**src/rtl/dll_ack_gen.sv**
```systemverilog
// Data-link ACK/NAK generator: parses header/payload/trailer TLPs, checks the XOR
// trailer and sequence number, and releases payload downstream only once acknowledged.
module dll_ack_gen #(
  parameter int DEPTH = 16
) (
  input  logic        clk,
  input  logic        rst,
  input  logic [31:0] tlp_data,
  input  logic        tlp_valid,
  output logic        tlp_ready,
  output logic [31:0] out_data,
  output logic        out_valid,
  input  logic        out_ready,
  output logic        out_last,
  output logic        ack,
  output logic        nack,
  output logic [11:0] ack_seq
);

  localparam int AW    = $clog2(DEPTH);
  localparam int PTR_W = AW + 1;

  typedef enum logic [1:0] {S_HDR, S_PAY, S_TRL} state_t;

  state_t             state_reg;
  logic [PTR_W-1:0]   wr_spec_reg;
  logic [PTR_W-1:0]   wr_commit_reg;
  logic [PTR_W-1:0]   rd_ptr_reg;
  logic [11:0]        exp_seq_reg;
  logic [11:0]        seq_reg;
  logic [11:0]        ack_seq_reg;
  logic [7:0]         len_reg;
  logic [7:0]         cnt_reg;
  logic [31:0]        check_reg;
  logic               malformed_reg;
  logic               ack_reg;
  logic               nack_reg;
  logic               out_valid_reg;
  logic [32:0]        rd_word_reg;
  logic [32:0]        mem [DEPTH];

  logic [PTR_W-1:0]   used;
  logic               full;
  logic               accept;
  logic [7:0]         hdr_len;
  logic               hdr_malformed;
  logic               wr_en;
  logic               last_word;
  logic               avail;
  logic               load;
  logic               good;
  logic               seq_new;
  logic               seq_dup;

  // Occupancy includes uncommitted words and the word parked in the output register.
  assign used          = wr_spec_reg - rd_ptr_reg + PTR_W'(out_valid_reg);
  assign full          = (used == PTR_W'(DEPTH));
  assign tlp_ready     = !rst && ((state_reg != S_PAY) || malformed_reg || !full);
  assign accept        = tlp_valid && tlp_ready;
  assign hdr_len       = tlp_data[7:0];
  assign hdr_malformed = (hdr_len == 8'd0) || ({24'd0, hdr_len} > 32'(DEPTH));
  assign wr_en         = accept && (state_reg == S_PAY) && !malformed_reg;
  assign last_word     = (cnt_reg == (len_reg - 8'd1));
  assign avail         = (rd_ptr_reg != wr_commit_reg);
  assign load          = avail && (!out_valid_reg || out_ready);
  assign good          = (tlp_data == check_reg) && !malformed_reg;
  assign seq_new       = (seq_reg == exp_seq_reg);
  assign seq_dup       = (seq_reg == (exp_seq_reg - 12'd1));

  assign out_data  = rd_word_reg[31:0];
  assign out_last  = rd_word_reg[32] && out_valid_reg;
  assign out_valid = out_valid_reg;
  assign ack       = ack_reg;
  assign nack      = nack_reg;
  assign ack_seq   = ack_seq_reg;

  // Payload store; read address only ever trails the commit pointer, so it never
  // collides with the speculative write slot.
  always_ff @(posedge clk) begin
    if (wr_en) begin
      mem[wr_spec_reg[AW-1:0]] <= {last_word, tlp_data};
    end
    if (load) begin
      rd_word_reg <= mem[rd_ptr_reg[AW-1:0]];
    end
  end

  always_ff @(posedge clk) begin
    if (rst) begin
      state_reg     <= S_HDR;
      wr_spec_reg   <= '0;
      wr_commit_reg <= '0;
      rd_ptr_reg    <= '0;
      exp_seq_reg   <= '0;
      seq_reg       <= '0;
      ack_seq_reg   <= '0;
      len_reg       <= '0;
      cnt_reg       <= '0;
      check_reg     <= '0;
      malformed_reg <= 1'b0;
      ack_reg       <= 1'b0;
      nack_reg      <= 1'b0;
      out_valid_reg <= 1'b0;
    end else begin
      ack_reg  <= 1'b0;
      nack_reg <= 1'b0;

      if (load) begin
        rd_ptr_reg    <= rd_ptr_reg + PTR_W'(1);
        out_valid_reg <= 1'b1;
      end else if (out_ready) begin
        out_valid_reg <= 1'b0;
      end

      if (wr_en) begin
        wr_spec_reg <= wr_spec_reg + PTR_W'(1);
      end

      case (state_reg)
        S_HDR: begin
          if (accept) begin
            seq_reg       <= tlp_data[31:20];
            len_reg       <= hdr_len;
            cnt_reg       <= '0;
            check_reg     <= tlp_data;
            malformed_reg <= hdr_malformed;
            state_reg     <= (hdr_len == 8'd0) ? S_TRL : S_PAY;
          end
        end
        S_PAY: begin
          if (accept) begin
            check_reg <= check_reg ^ tlp_data;
            cnt_reg   <= cnt_reg + 8'd1;
            if (last_word) begin
              state_reg <= S_TRL;
            end
          end
        end
        S_TRL: begin
          if (accept) begin
            state_reg <= S_HDR;
            if (good && seq_new) begin
              ack_reg       <= 1'b1;
              ack_seq_reg   <= seq_reg;
              wr_commit_reg <= wr_spec_reg;
              exp_seq_reg   <= exp_seq_reg + 12'd1;
            end else if (good && seq_dup) begin
              ack_reg     <= 1'b1;
              ack_seq_reg <= seq_reg;
              wr_spec_reg <= wr_commit_reg;
            end else begin
              nack_reg    <= 1'b1;
              ack_seq_reg <= exp_seq_reg - 12'd1;
              wr_spec_reg <= wr_commit_reg;
            end
          end
        end
        default: state_reg <= S_HDR;
      endcase
    end
  end

endmodule

```
**config.mk**
```make
export PLATFORM = asap7
export DESIGN_NAME = dll_ack_gen
export DESIGN_NICKNAME = d
export VERILOG_FILES = /design/src/rtl/dll_ack_gen.sv
export SDC_FILE = /design/constraint.sdc
export NUM_CORES = 1
export LEC_CHECK = 0
export ABC_AREA = 1
export BUFFER_PORTS_ARGS = -buffer_cell BUFx2_ASAP7_75t_R
export CORE_MARGIN = 1
export CORE_UTILIZATION = 49
export CORNER = TC
export DETAILED_ROUTE_END_ITERATION = 10
export HOLD_SLACK_MARGIN = 2.0
export PLACE_DENSITY_LB_ADDON = 0.2
export SYNTH_ARGS = -nofsm -noshare
export SYNTH_HDL_FRONTEND = slang
export SYNTH_SLANG_ARGS = --single-unit
```
**constraint.sdc**
```tcl
# times in ps, capacitances in fF
create_clock -name clk -period 650 [get_ports clk]
set_input_delay 65 -clock clk [delete_from_list [all_inputs] [get_ports clk]]
set_output_delay 65 -clock clk [all_outputs]
set_load 2 [all_outputs]
```
==> impl_metrics.sql, run 1 <==
INSERT INTO impl_metrics (metric_group, metric, value, unit) VALUES
('clocking', 'h-tree-depth', '2', ''),
('layout', 'post_route_cells_drive_above_1_share', '17.94', '%'),
('logic_synthesis', 'synth-compound-area-share', '24.32', '%'),
('global_route', 'grt_use_m3', '22.91', '%'),
('outcome', 'status', 'finished, final reports clean', ''),
('logic_synthesis', 'post_synth_main_area_contributors', 'DFFHQNx1_ASAP7_75t_R, NAND3x1_ASAP7_75t_R, AO21x1_ASAP7_75t_R', ''),
('layout', 'register_area', '194.3', 'um^2'),
('floorplan', 'initial_core_util', '49.51', '%'),
('clocking', 'tritoncts.num_buffers', '40', ''),
('layout', 'diodes', '0', ''),
('drt', 'post_drt_wl_per_cell', '2.857', 'um'),
('min_path', 'holdCritPathClass', 'primary input to register', ''),
('layout', 'multi_input_combinational_cell_area', '309.6', 'um^2'),
('clocking', 'cts_root_buf', 'BUFx8_ASAP7_75t_R', ''),
('floorplan', 'core', '1110', 'um^2'),
('global_route', 'grtUsageTotal', '11.35', '%'),
('global_route', 'globalRouteOverflowTotal', '0', ''),
('logic_synthesis', 'post_synthesis_adder_cell_area_fraction', '0.07427', '%'),
('critical_path', 'path_buf_inv', '4', ''),
('floorplan', 'boundaryPins', '85', ''),
('power_and_ir_drop', 'power_per_cell_area', '5595', 'nW/um^2'),
('clocking', 'cts_resized', '0', ''),
('sta', 'max_slew_margin', '9.785', '%'),
('critical_path', 'cp-end-kind', 'register', ''),
('global_route', 'first_global_vias', '31174', ''),
('clocking', 'cts_tree', 'done', ''),
('placement', 'io_buffers', '84', ''),
('sta', 'grt_setup_unrepaired', 'false', ''),
('drt', 'dr.pass1.iters', '8', ''),
('logic_synthesis', 'synth.ff_latch_count', '666', ''),
('clocking', 'clock_sinks', '666', ''),
('sta', 'fin_hold_ws', '15.64', 'ps'),
('clocking', 'path_clk_slew', '17', 'ps'),
('drt', 'detail_route.drc_violations', '0', ''),
('logic_synthesis', 'yosysWarnings', '1', ''),
('critical_path', 'timing.critical_path.required', '730', 'ps'),
('layout', 'area_growth', '1.605', '%'),
('critical_path', 'cp_slowest_stage_delay', '88', 'ps'),
('drt', 'via_count', '35907', ''),
('sta', 'tightestPinTransition', '288.7', 'ps'),
('placement', 'dp_hpwl', '7366', 'um'),
('sta', 'timing.final.crit_period', '614.0', 'ps'),
('logic_synthesis', 'synth_simple_gate_area_share', '28.87', '%'),
('logic_synthesis', 'synth_top_cell_area_share', '35.33', '%'),
('sta', 'drv_slew', '0', ''),
('critical_path', 'worst_setup_path_start_kind', 'register', ''),
('placement', 'gp_routability_congestion', '0.5658', ''),
('sta', 'finalCritPeriodShare', '94.47', '%'),
('global_route', 'global_route_m2_usage', '28.80', '%'),
('power_and_ir_drop', 'irDropWorstVdd', '2.528', 'mV'),
('drt', 'drt_iter0_markers', '822', ''),
('global_route', 'grt_first_pass_wirelength', '18200', 'um'),
('critical_path', 'critPathMaxFanout', '54', ''),
('logic_synthesis', 'post_synth_xor_area_fraction', '3.066', '%'),
('layout', 'largest_register_ffs', '528', ''),
('sta', 'finalSetupViolCount', '0', ''),
('global_route', 'grtUsagem4', '1.948', '%'),
('layout', 'final_core_utilization', '50.31', '%'),
('layout', 'layout_commonest_cell', 'AO21x1_ASAP7_75t_R', ''),
('floorplan', 'dieHeight', '35.49', 'um'),
('sta', 'fmaxAchievable', '1629', 'MHz'),
('logic_synthesis', 'syn-instance-count', '4190', ''),
('global_route', 'grt_most_used_layer', 'M2', ''),
('critical_path', 'critical_path.top_delay_family', 'buffers and inverters', ''),
('logic_synthesis', 'syn_avg_cell_area', '0.1312', 'um^2'),
('sta', 'setup_clock_skew_after_layout', '12.38', 'ps'),
('logic_synthesis', 'synth_cell_types', '37', ''),
('layout', 'most-common-layout-cells', 'AO21x1_ASAP7_75t_R, DFFHQNx1_ASAP7_75t_R, NAND2x1_ASAP7_75t_R', ''),
('floorplan', 'die_area', '1260', 'um^2'),
('placement', 'placedCellCount', '4223', ''),
('logic_synthesis', 'yosys.area.top_type', 'DFFHQNx1_ASAP7_75t_R', '');
==> final cells by class <==
cell class                 count  share of cell area, %
inverter                     220                  1.786
multi-input combinational   2844                  55.44
clock inverter                 3                0.09138
timing repair buffer         187                  3.253
clock buffer                  70                  3.034
sequential                   666                  34.79
tap                          308                  1.608
==> path summary, 6_finish.rpt <==
check,slack (ps),startpoint,end,cells after the start
worst max-delay path,36,out_valid,mem[13][17],16
worst min-delay path,16,out_ready,out_valid,4
worst max register to register,36,out_valid,mem[13][17],16
worst min register to register,51,mem[2][6],mem[2][6],1
==> per-stage QoR <==
stage	setup WS (ps)	power [W]	cell area (um^2)
after floorplan	33.97	0.002066	549.6
after global placement	79.32	0.002170	540.8
after detailed placement	72.53	0.002171	540.8
after CTS	70.54	0.003134	558.4
after global routing	27.74	0.003201	558.5
final	35.97	0.003125	558.5
==> Yosys cell counts <==
cell type             number
XOR2x1_ASAP7_75t_R         1
BUFx5_ASAP7_75t_R          2
OAI21x1_ASAP7_75t_R       87
XNOR2x2_ASAP7_75t_R       13
NOR2x2_ASAP7_75t_R         3
XOR2x2_ASAP7_75t_R        91
INVx3_ASAP7_75t_R          1
OR5x1_ASAP7_75t_R          1
NAND3x2_ASAP7_75t_R        1
NOR3x1_ASAP7_75t_R        11
DFFHQNx1_ASAP7_75t_R     666
INVx1_ASAP7_75t_R        214
INVx2_ASAP7_75t_R          4
BUFx6f_ASAP7_75t_R        13
OA21x2_ASAP7_75t_R       240
AND2x2_ASAP7_75t_R        27
AND4x1_ASAP7_75t_R        11
BUFx2_ASAP7_75t_R        369
AO221x1_ASAP7_75t_R       21
AOI21x1_ASAP7_75t_R      106
INVx5_ASAP7_75t_R          1
AOI221x1_ASAP7_75t_R      31
OR2x2_ASAP7_75t_R          2
AND3x1_ASAP7_75t_R        50
AO21x1_ASAP7_75t_R       763
AOI22x1_ASAP7_75t_R       26
NAND3x1_ASAP7_75t_R      467
BUFx4_ASAP7_75t_R          7
FAx1_ASAP7_75t_R           2
NAND2x1_ASAP7_75t_R      590
OR4x1_ASAP7_75t_R          7
NOR2x1_ASAP7_75t_R       163
OR3x1_ASAP7_75t_R         68
NAND2x2_ASAP7_75t_R        4
BUFx3_ASAP7_75t_R         60
OA211x2_ASAP7_75t_R       58
BUFx4f_ASAP7_75t_R         9
==> worst register-to-register path, stage delays in order (launching register included) <==
cell                  delay [ps]
DFFHQNx1_ASAP7_75t_R          88
INVx2_ASAP7_75t_R             33
NAND2x1_ASAP7_75t_R           34
FAx1_ASAP7_75t_R              54
NOR2x1_ASAP7_75t_R            24
NAND3x1_ASAP7_75t_R           15
AOI21x1_ASAP7_75t_R           20
OAI21x1_ASAP7_75t_R           15
NOR2x1_ASAP7_75t_R            13
AOI21x1_ASAP7_75t_R           18
NAND3x2_ASAP7_75t_R           26
BUFx3_ASAP7_75t_R             44
BUFx6f_ASAP7_75t_R            40
NOR2x2_ASAP7_75t_R            20
BUFx6f_ASAP7_75t_R            35
AO21x1_ASAP7_75t_R           101
NAND2x1_ASAP7_75t_R           12
==> metal layers <==
metal | routed length (um) | vias to the layer above
M7 | 0 | -
M6 | 0 | 0
M5 | 178 | 0
M4 | 1030 | 152
M3 | 5943 | 1710
M2 | 5126 | 20438
M1 | - | 13607
==> power breakdown <==
part           leakage, nW  switching (W)  total [W]  internal, W
Clock                 26.6       0.000452   0.000994     0.000542
Combinational          364       0.000438   0.000743     0.000305
Sequential             144      0.0000490    0.00139      0.00134
Total                  534       0.000939    0.00312      0.00219
==> cell families after synthesis <==
kind of cell	count (synthesis)
AO/OA/AOI/OAI	1332
XOR/XNOR	105
adder cells (fa/ha/maj)	2
buffers and inverters	680
flip-flops	666
AND/OR/NAND/NOR	1405
==> repair_timing <==
item / 4_1_cts / 5_1_grt
setup buffers: 0 / 1
hold buffers: 1 / 0
endpoints found under the setup margin: 0 / 28
endpoints found under the hold margin: 1 / 0
Note: power is estimated with default switching activity, not from simulation.
==> run 2: changes to the inputs <==
--- a/config.mk
+++ b/config.mk
@@ -6,11 +6,11 @@
 export NUM_CORES = 1
 export LEC_CHECK = 0
 export ABC_AREA = 1
-export BUFFER_PORTS_ARGS = -buffer_cell BUFx2_ASAP7_75t_R
 export CORE_MARGIN = 1
 export CORE_UTILIZATION = 49
 export CORNER = TC
 export DETAILED_ROUTE_END_ITERATION = 10
+export DONT_BUFFER_PORTS = 1
 export HOLD_SLACK_MARGIN = 2.0
 export PLACE_DENSITY_LB_ADDON = 0.2
 export SYNTH_ARGS = -nofsm -noshare
==> impl_metrics.sql, run 2 (synthesis gave the netlist of run 1 again) <==
INSERT INTO impl_metrics (metric_group, metric, value, unit) VALUES
('critical_path', 'critical_path.top_delay_family', 'simple AND/OR/NAND/NOR gates', ''),
('global_route', 'first_global_vias', '30661', ''),
('drt', 'drt_iter0_markers', '757', ''),
('critical_path', 'critPathMaxFanout', '55', ''),
('layout', 'finish.instance_area', '555.3', 'um^2'),
('floorplan', 'boundaryPins', '85', ''),
('critical_path', 'cp-end-kind', 'register', ''),
('clocking', 'clock_latency', '100', 'ps'),
('clocking', 'clock_sinks', '666', ''),
('drt', 'avgViaCountPerCell', '8.411', ''),
('floorplan', 'floorplan.rows', '123', ''),
('drt', 'finalWirelength', '12590', 'um'),
('layout', 'fin_nets', '3951', ''),
('sta', 'finalSetupViolCount', '0', ''),
('critical_path', 'cpMaxStageDelayCell', 'DFFHQNx1_ASAP7_75t_R', ''),
('critical_path', 'path_buf_inv', '2', ''),
('placement', 'io_buffers', '0', ''),
('clocking', 'largest_buffer_count_on_any_clock_path', '3', ''),
('layout', 'most-common-layout-cells', 'AO21x1_ASAP7_75t_R, DFFHQNx1_ASAP7_75t_R, NAND2x1_ASAP7_75t_R', ''),
('power_and_ir_drop', 'share_of_power_burned_in_combinational_logic', '22.9', '%'),
('layout', 'area_growth', '1.037', '%'),
('global_route', 'grt_use_m3', '23.70', '%'),
('global_route', 'grt_first_pass_wirelength', '18550', 'um'),
('power_and_ir_drop', 'power_total', '0.003104', 'W'),
('layout', 'largest_register_ffs', '528', ''),
('critical_path', 'critical_path.most_common_cell', 'NOR2x1_ASAP7_75t_R', ''),
('critical_path', 'end_of_the_critical_path', 'mem[10][14]', ''),
('drt', 'final_antenna_net_count', '0', ''),
('global_route', 'globalRouteOverflowTotal', '0', ''),
('placement', 'gp_routability_congestion', '0.5546', ''),
('power_and_ir_drop', 'leak_pwr', '529.3', 'nW'),
('clocking', 'post-cts-setup-buffer-count', '0', ''),
('sta', 'drv_slew', '86', ''),
('placement', 'placed_cell_area', '532.6', 'um^2'),
('clocking', 'cts_root_buf', 'BUFx8_ASAP7_75t_R', ''),
('power_and_ir_drop', 'p_switching', '0.0009363', 'W'),
('outcome', 'status', 'complete, but fails checks', ''),
('sta', 'finalCritPeriodShare', '93.20', '%'),
('layout', 'nFillCells', '5623', ''),
('global_route', 'pin_count_of_the_biggest_net_entering_global_routing', '135', ''),
('critical_path', 'rr_endpoint', 'mem[10][14]', ''),
('layout', 'multi_input_combinational_cell_area', '309.6', 'um^2'),
('sta', 'final-hold-violation-count', '0', ''),
('power_and_ir_drop', 'netSwitchingFraction', '30.17', '%'),
('clocking', 'h-tree-depth', '2', ''),
('power_and_ir_drop', 'share_of_total_power_in_sequential_cells', '44.8', '%'),
('critical_path', 'r2r-start', 'out_valid', ''),
('drt', 'dr.pass1.iters', '4', ''),
('layout', 'register_area', '194.3', 'um^2'),
('floorplan', 'dieHeight', '35.49', 'um'),
('critical_path', 'worst-setup-path-type', 'register to register', ''),
('drt', 'post_drt_wl_per_cell', '2.961', 'um'),
('critical_path', 'crit_path_cell_trace', 'INVx2 -> NAND2x1 -> FAx1 -> NOR2x1 -> NAND3x1 -> AOI21x1 -> OAI21x1 -> NOR2x1 -> AOI21x1 -> NAND3x2 -> NOR2x1 -> BUFx10 -> AO21x1 -> NAND2x1', ''),
('floorplan', 'die_area', '1260', 'um^2'),
('sta', 'fmaxAchievable', '1651', 'MHz'),
('global_route', 'grtUsagem4', '1.763', '%'),
('global_route', 'grtUsageTotal', '11.66', '%'),
('drt', 'detail_route.drc_violations', '0', ''),
('sta', 'setup_total_negative_slack', '0', 'ps'),
('drt', 'via_count', '35757', ''),
('critical_path', 'path_depth', '14', ''),
('sta', 'timing.final.crit_period', '605.8', 'ps'),
('power_and_ir_drop', 'power_report.internal_total', '0.002167', 'W'),
('clocking', 'cts_tree', 'done', ''),
('sta', 'tightestPinTransition', '434.3', 'ps'),
('layout', 'post_route_cells_drive_above_1_share', '16.94', '%'),
('global_route', 'global_route_m2_usage', '29.78', '%'),
('critical_path', 'critical_path.startpoint', 'out_valid', ''),
('sta', 'grt_setup_unrepaired', 'false', ''),
('floorplan', 'fp.dieW', '35.49', 'um'),
('outcome', 'violations', 'max-slew violations', ''),
('placement', 'dp_hpwl', '7028', 'um'),
('power_and_ir_drop', 'p_clk_share', '32.3', '%'),
('layout', 'non_filler_instance_count_after_layout', '4251', ''),
('floorplan', 'initial_core_util', '49.51', '%'),
('floorplan', 'core', '1110', 'um^2'),
('critical_path', 'setup.reg_to_reg.worst_slack', '44', 'ps'),
('critical_path', 'cp_slowest_stage_delay', '84', 'ps'),
('layout', 'diodes', '0', ''),
('layout', 'final_core_utilization', '50.03', '%'),
('critical_path', 'worst_setup_path_start_kind', 'register', ''),
('critical_path', 'worstRegToRegCells', '14', ''),
('clocking', 'tritoncts.num_buffers', '39', ''),
('sta', 'max_slew_margin', '-35.72', '%'),
('power_and_ir_drop', 'irDropWorstVdd', '3.675', 'mV'),
('run', 'max_cap_violations', '0', ''),
('min_path', 'holdCritPathClass', 'primary input to register', ''),
('critical_path', 'timing.critical_path.required', '727', 'ps'),
('global_route', 'grt_most_used_layer', 'M2', ''),
('power_and_ir_drop', 'power_per_cell_area', '5589', 'nW/um^2'),
('sta', 'setup_clock_skew_after_layout', '11.26', 'ps'),
('critical_path', 'timing.critical_path.arrival', '683', 'ps'),
('layout', 'layout_commonest_cell', 'AO21x1_ASAP7_75t_R', ''),
('clocking', 'path_clk_slew', '17', 'ps'),
('placement', 'placedCellCount', '4119', '');
[run 2: layout make-up]
type,count,share of cell area [%]
Timing Repair Buffer,142,2.654
Tap cell,308,1.617
Inverter,220,1.791
Sequential cell,666,34.98
Clock buffer,58,2.964
Multi-Input combinational cell,2844,55.75
Clock inverter,13,0.2389
[run 2: stage by stage]
step | hold WS [ps] | worst slack (ps)
6_report | 8.670 | 44.18
5_1_grt | 2.473 | 32.50
4_1_cts | 2.209 | 72.66
3_5_place_dp | 51.35 | 73.33
3_3_place_gp | 51.02 | 81.91
2_1_floorplan | 49.62 | 33.97
[run 2: routing by layer]
| metal | vias up | wire length, um |
|---|---|---|
| M2 | 20533 | 5297 |
| M6 | 0 | 0 |
| M7 | - | 0 |
| M5 | 2 | 174 |
| M4 | 127 | 991 |
| M3 | 1582 | 6125 |
| M1 | 13513 | - |
[run 2: worst min path at each step]
| stage | start | to | slack, ps | cells after the start |
|---|---|---|---|---|
| CTS | tlp_data[18] | check_reg[18] | 2 | 3 |
| finish | rst | cnt_reg[1] | 9 | 2 |
| global route | tlp_data[18] | check_reg[18] | 2 | 3 |
| detailed placement | mem[2][2] | mem[2][2] | 51 | 1 |
| global placement | mem[2][16] | mem[2][16] | 51 | 1 |
| floorplan | mem[2][0] | mem[2][0] | 50 | 1 |
[run 2: what timing repair did]
item | CTS | global route
hold endpoints to repair | 564 | 0
hold buffers | 60 | 0
setup endpoints to repair | 0 | 0
[run 2: power groups by stage]
stage | registers, W | clock network [W] | logic (W)
final | 0.00139 | 0.00100 | 0.000711
after global routing | 0.00139 | 0.00104 | 0.000744
after CTS | 0.00139 | 0.00101 | 0.000712
after detailed placement | 0.00143 | 0 | 0.000669
after global placement | 0.00143 | 0 | 0.000668
after floorplan | 0.00141 | 0 | 0.000652
==> run 3: changes to the inputs <==
==> constraint.sdc (replaced) <==
# times in ps, capacitances in fF
create_clock -name clk -period 640 [get_ports clk]
set_input_delay 64 -clock clk [delete_from_list [all_inputs] [get_ports clk]]
set_output_delay 64 -clock clk [all_outputs]
set_load 2 [all_outputs]
==> impl_metrics.sql, run 3 (synthesis gave the netlist of run 1 again) <==
INSERT INTO impl_metrics (metric_group, metric, value, unit) VALUES
('drt', 'finalWirelength', '12580', 'um'),
('layout', 'non_filler_instance_count_after_layout', '4253', ''),
('floorplan', 'core', '1110', 'um^2'),
('min_path', 'holdCritPathClass', 'primary input to register', ''),
('power_and_ir_drop', 'irDropWorstVdd', '2.892', 'mV'),
('layout', 'final_core_utilization', '49.92', '%'),
('floorplan', 'die_area', '1260', 'um^2'),
('power_and_ir_drop', 'leak_pwr', '528.2', 'nW'),
('critical_path', 'r2r-start', 'rd_ptr_reg[0]', ''),
('clocking', 'cts_root_buf', 'BUFx8_ASAP7_75t_R', ''),
('layout', 'largest_register_ffs', '528', ''),
('sta', 'grt_setup_unrepaired', 'false', ''),
('sta', 'max_slew_margin', '-23.71', '%'),
('critical_path', 'critPathMaxFanout', '61', ''),
('clocking', 'largest_buffer_count_on_any_clock_path', '3', ''),
('drt', 'dr.pass1.iters', '5', ''),
('clocking', 'tritoncts.num_buffers', '39', ''),
('placement', 'placed_cell_area', '533.4', 'um^2'),
('layout', 'diodes', '0', ''),
('power_and_ir_drop', 'power_per_cell_area', '5609', 'nW/um^2'),
('sta', 'setup_total_negative_slack', '0', 'ps'),
('critical_path', 'timing.critical_path.arrival', '699', 'ps'),
('global_route', 'pin_count_of_the_biggest_net_entering_global_routing', '187', ''),
('clocking', 'cts_tree', 'done', ''),
('clocking', 'clock_latency', '100', 'ps'),
('layout', 'area_growth', '0.8302', '%'),
('placement', 'io_buffers', '0', ''),
('clocking', 'path_clk_slew', '18', 'ps'),
('global_route', 'grtUsageTotal', '11.59', '%'),
('drt', 'drt_iter0_markers', '663', ''),
('floorplan', 'floorplan.rows', '123', ''),
('sta', 'finalCritPeriodShare', '96.88', '%'),
('drt', 'avgViaCountPerCell', '8.436', ''),
('min_path', 'hold_path_startpoint', 'rst', ''),
('outcome', 'status', 'complete, but fails checks', ''),
('layout', 'finish.instance_area', '554.2', 'um^2'),
('sta', 'final-hold-violation-count', '0', ''),
('critical_path', 'critical_path.startpoint', 'rd_ptr_reg[0]', ''),
('critical_path', 'cp-end-kind', 'register', ''),
('layout', 'layout_commonest_cell', 'AO21x1_ASAP7_75t_R', ''),
('drt', 'via_count', '35879', ''),
('floorplan', 'dieHeight', '35.49', 'um'),
('sta', 'setup_clock_skew_after_layout', '10.31', 'ps'),
('outcome', 'violations', 'max-slew violations', ''),
('sta', 'tightestPinTransition', '395.9', 'ps'),
('placement', 'placedCellCount', '4128', ''),
('sta', 'drv_slew', '39', ''),
('critical_path', 'worst-setup-path-type', 'register to register', ''),
('layout', 'post_route_cells_drive_above_1_share', '16.98', '%'),
('drt', 'final_antenna_net_count', '0', ''),
('drt', 'detail_route.drc_violations', '0', ''),
('global_route', 'grt_first_pass_wirelength', '18450', 'um'),
('global_route', 'globalRouteOverflowTotal', '0', ''),
('critical_path', 'timing.critical_path.required', '719', 'ps'),
('floorplan', 'initial_core_util', '49.51', '%'),
('placement', 'gp_routability_congestion', '0.5474', ''),
('run', 'max_cap_violations', '0', ''),
('clocking', 'h-tree-depth', '2', ''),
('global_route', 'first_global_vias', '30791', ''),
('sta', 'timing.final.crit_period', '620.0', 'ps'),
('floorplan', 'fp.dieW', '35.49', 'um'),
('sta', 'fmaxAchievable', '1613', 'MHz'),
('layout', 'fin_nets', '3955', ''),
('critical_path', 'worst_setup_path_start_kind', 'register', ''),
('placement', 'dp_hpwl', '7084', 'um'),
('floorplan', 'boundaryPins', '85', ''),
('layout', 'most-common-layout-cells', 'AO21x1_ASAP7_75t_R, DFFHQNx1_ASAP7_75t_R, NAND2x1_ASAP7_75t_R', ''),
('drt', 'post_drt_wl_per_cell', '2.957', 'um'),
('clocking', 'clock_sinks', '666', ''),
('sta', 'finalSetupViolCount', '0', '');
run 3: routing by layer:
metal | wire, um | GRT usage [%] | vias up
M1 | - | - | 13519
M2 | 5205 | 29.30 | 20557
M3 | 6140 | 23.70 | 1682
M4 | 1063 | 1.954 | 121
M5 | 168 | 1.242 | 0
M6 | 0 | 0 | 0
M7 | 0 | 0 | -
run 3: what timing repair did:
action,CTS,global route
setup endpoints to repair,0,7
hold buffers,54,1
setup buffers,0,1
endpoints found under the hold margin,576,1
run 3: worst paths after layout:
kind,slack [ps],cells past startpoint,end
hold / removal,3,2,cnt_reg[1]
setup / recovery,20,14,mem[0][17]
setup reg to reg,20,14,mem[0][17]
hold reg to reg,51,1,mem[2][1]
run 3: critical path, cell delays in order, from the launching register on:
cell                  delay [ps]
DFFHQNx3_ASAP7_75t_R          98
XOR2x2_ASAP7_75t_R            48
NAND2x1_ASAP7_75t_R           17
FAx1_ASAP7_75t_R              61
NOR2x1_ASAP7_75t_R            25
NAND3x1_ASAP7_75t_R           15
AOI21x1_ASAP7_75t_R           19
OAI21x1_ASAP7_75t_R           14
NOR2x1_ASAP7_75t_R            13
AOI21x1_ASAP7_75t_R           36
NAND3x2_ASAP7_75t_R           51
NOR2x2_ASAP7_75t_R            34
BUFx10_ASAP7_75t_R            42
AO21x1_ASAP7_75t_R            52
NAND2x1_ASAP7_75t_R           12
run 3: where the power goes:
| group | leakage (nW) | internal [W] | total, W | switching, W |
|---|---|---|---|---|
| registers | 144 | 0.00136 | 0.00141 | 0.0000547 |
| logic | 360 | 0.000289 | 0.000721 | 0.000432 |
| clock network | 25.2 | 0.000520 | 0.000974 | 0.000454 |
run 3: area by class of cell:
cell class,instances,area (um^2)
Clock buffer,62,15.86
Clock inverter,7,0.6561
Fill cell,5550,555.9
Inverter,220,9.944
Multi-Input combinational cell,2844,309.6
Sequential cell,666,194.3
Tap cell,308,8.981
Timing Repair Buffer,146,14.87
run 3: per-stage QoR:
step / worst slack, ps / hold WS (ps) / power (W)
2_1_floorplan: 23.97 / 49.62 / 0.002099
4_1_cts: 31.48 / 3.940 / 0.003117
5_1_grt: 0.08960 / 2.092 / 0.003183
6_report: 19.99 / 2.565 / 0.003109
3_5_place_dp: 31.69 / 51.33 / 0.002134
3_3_place_gp: 37.78 / 51.02 / 0.002132
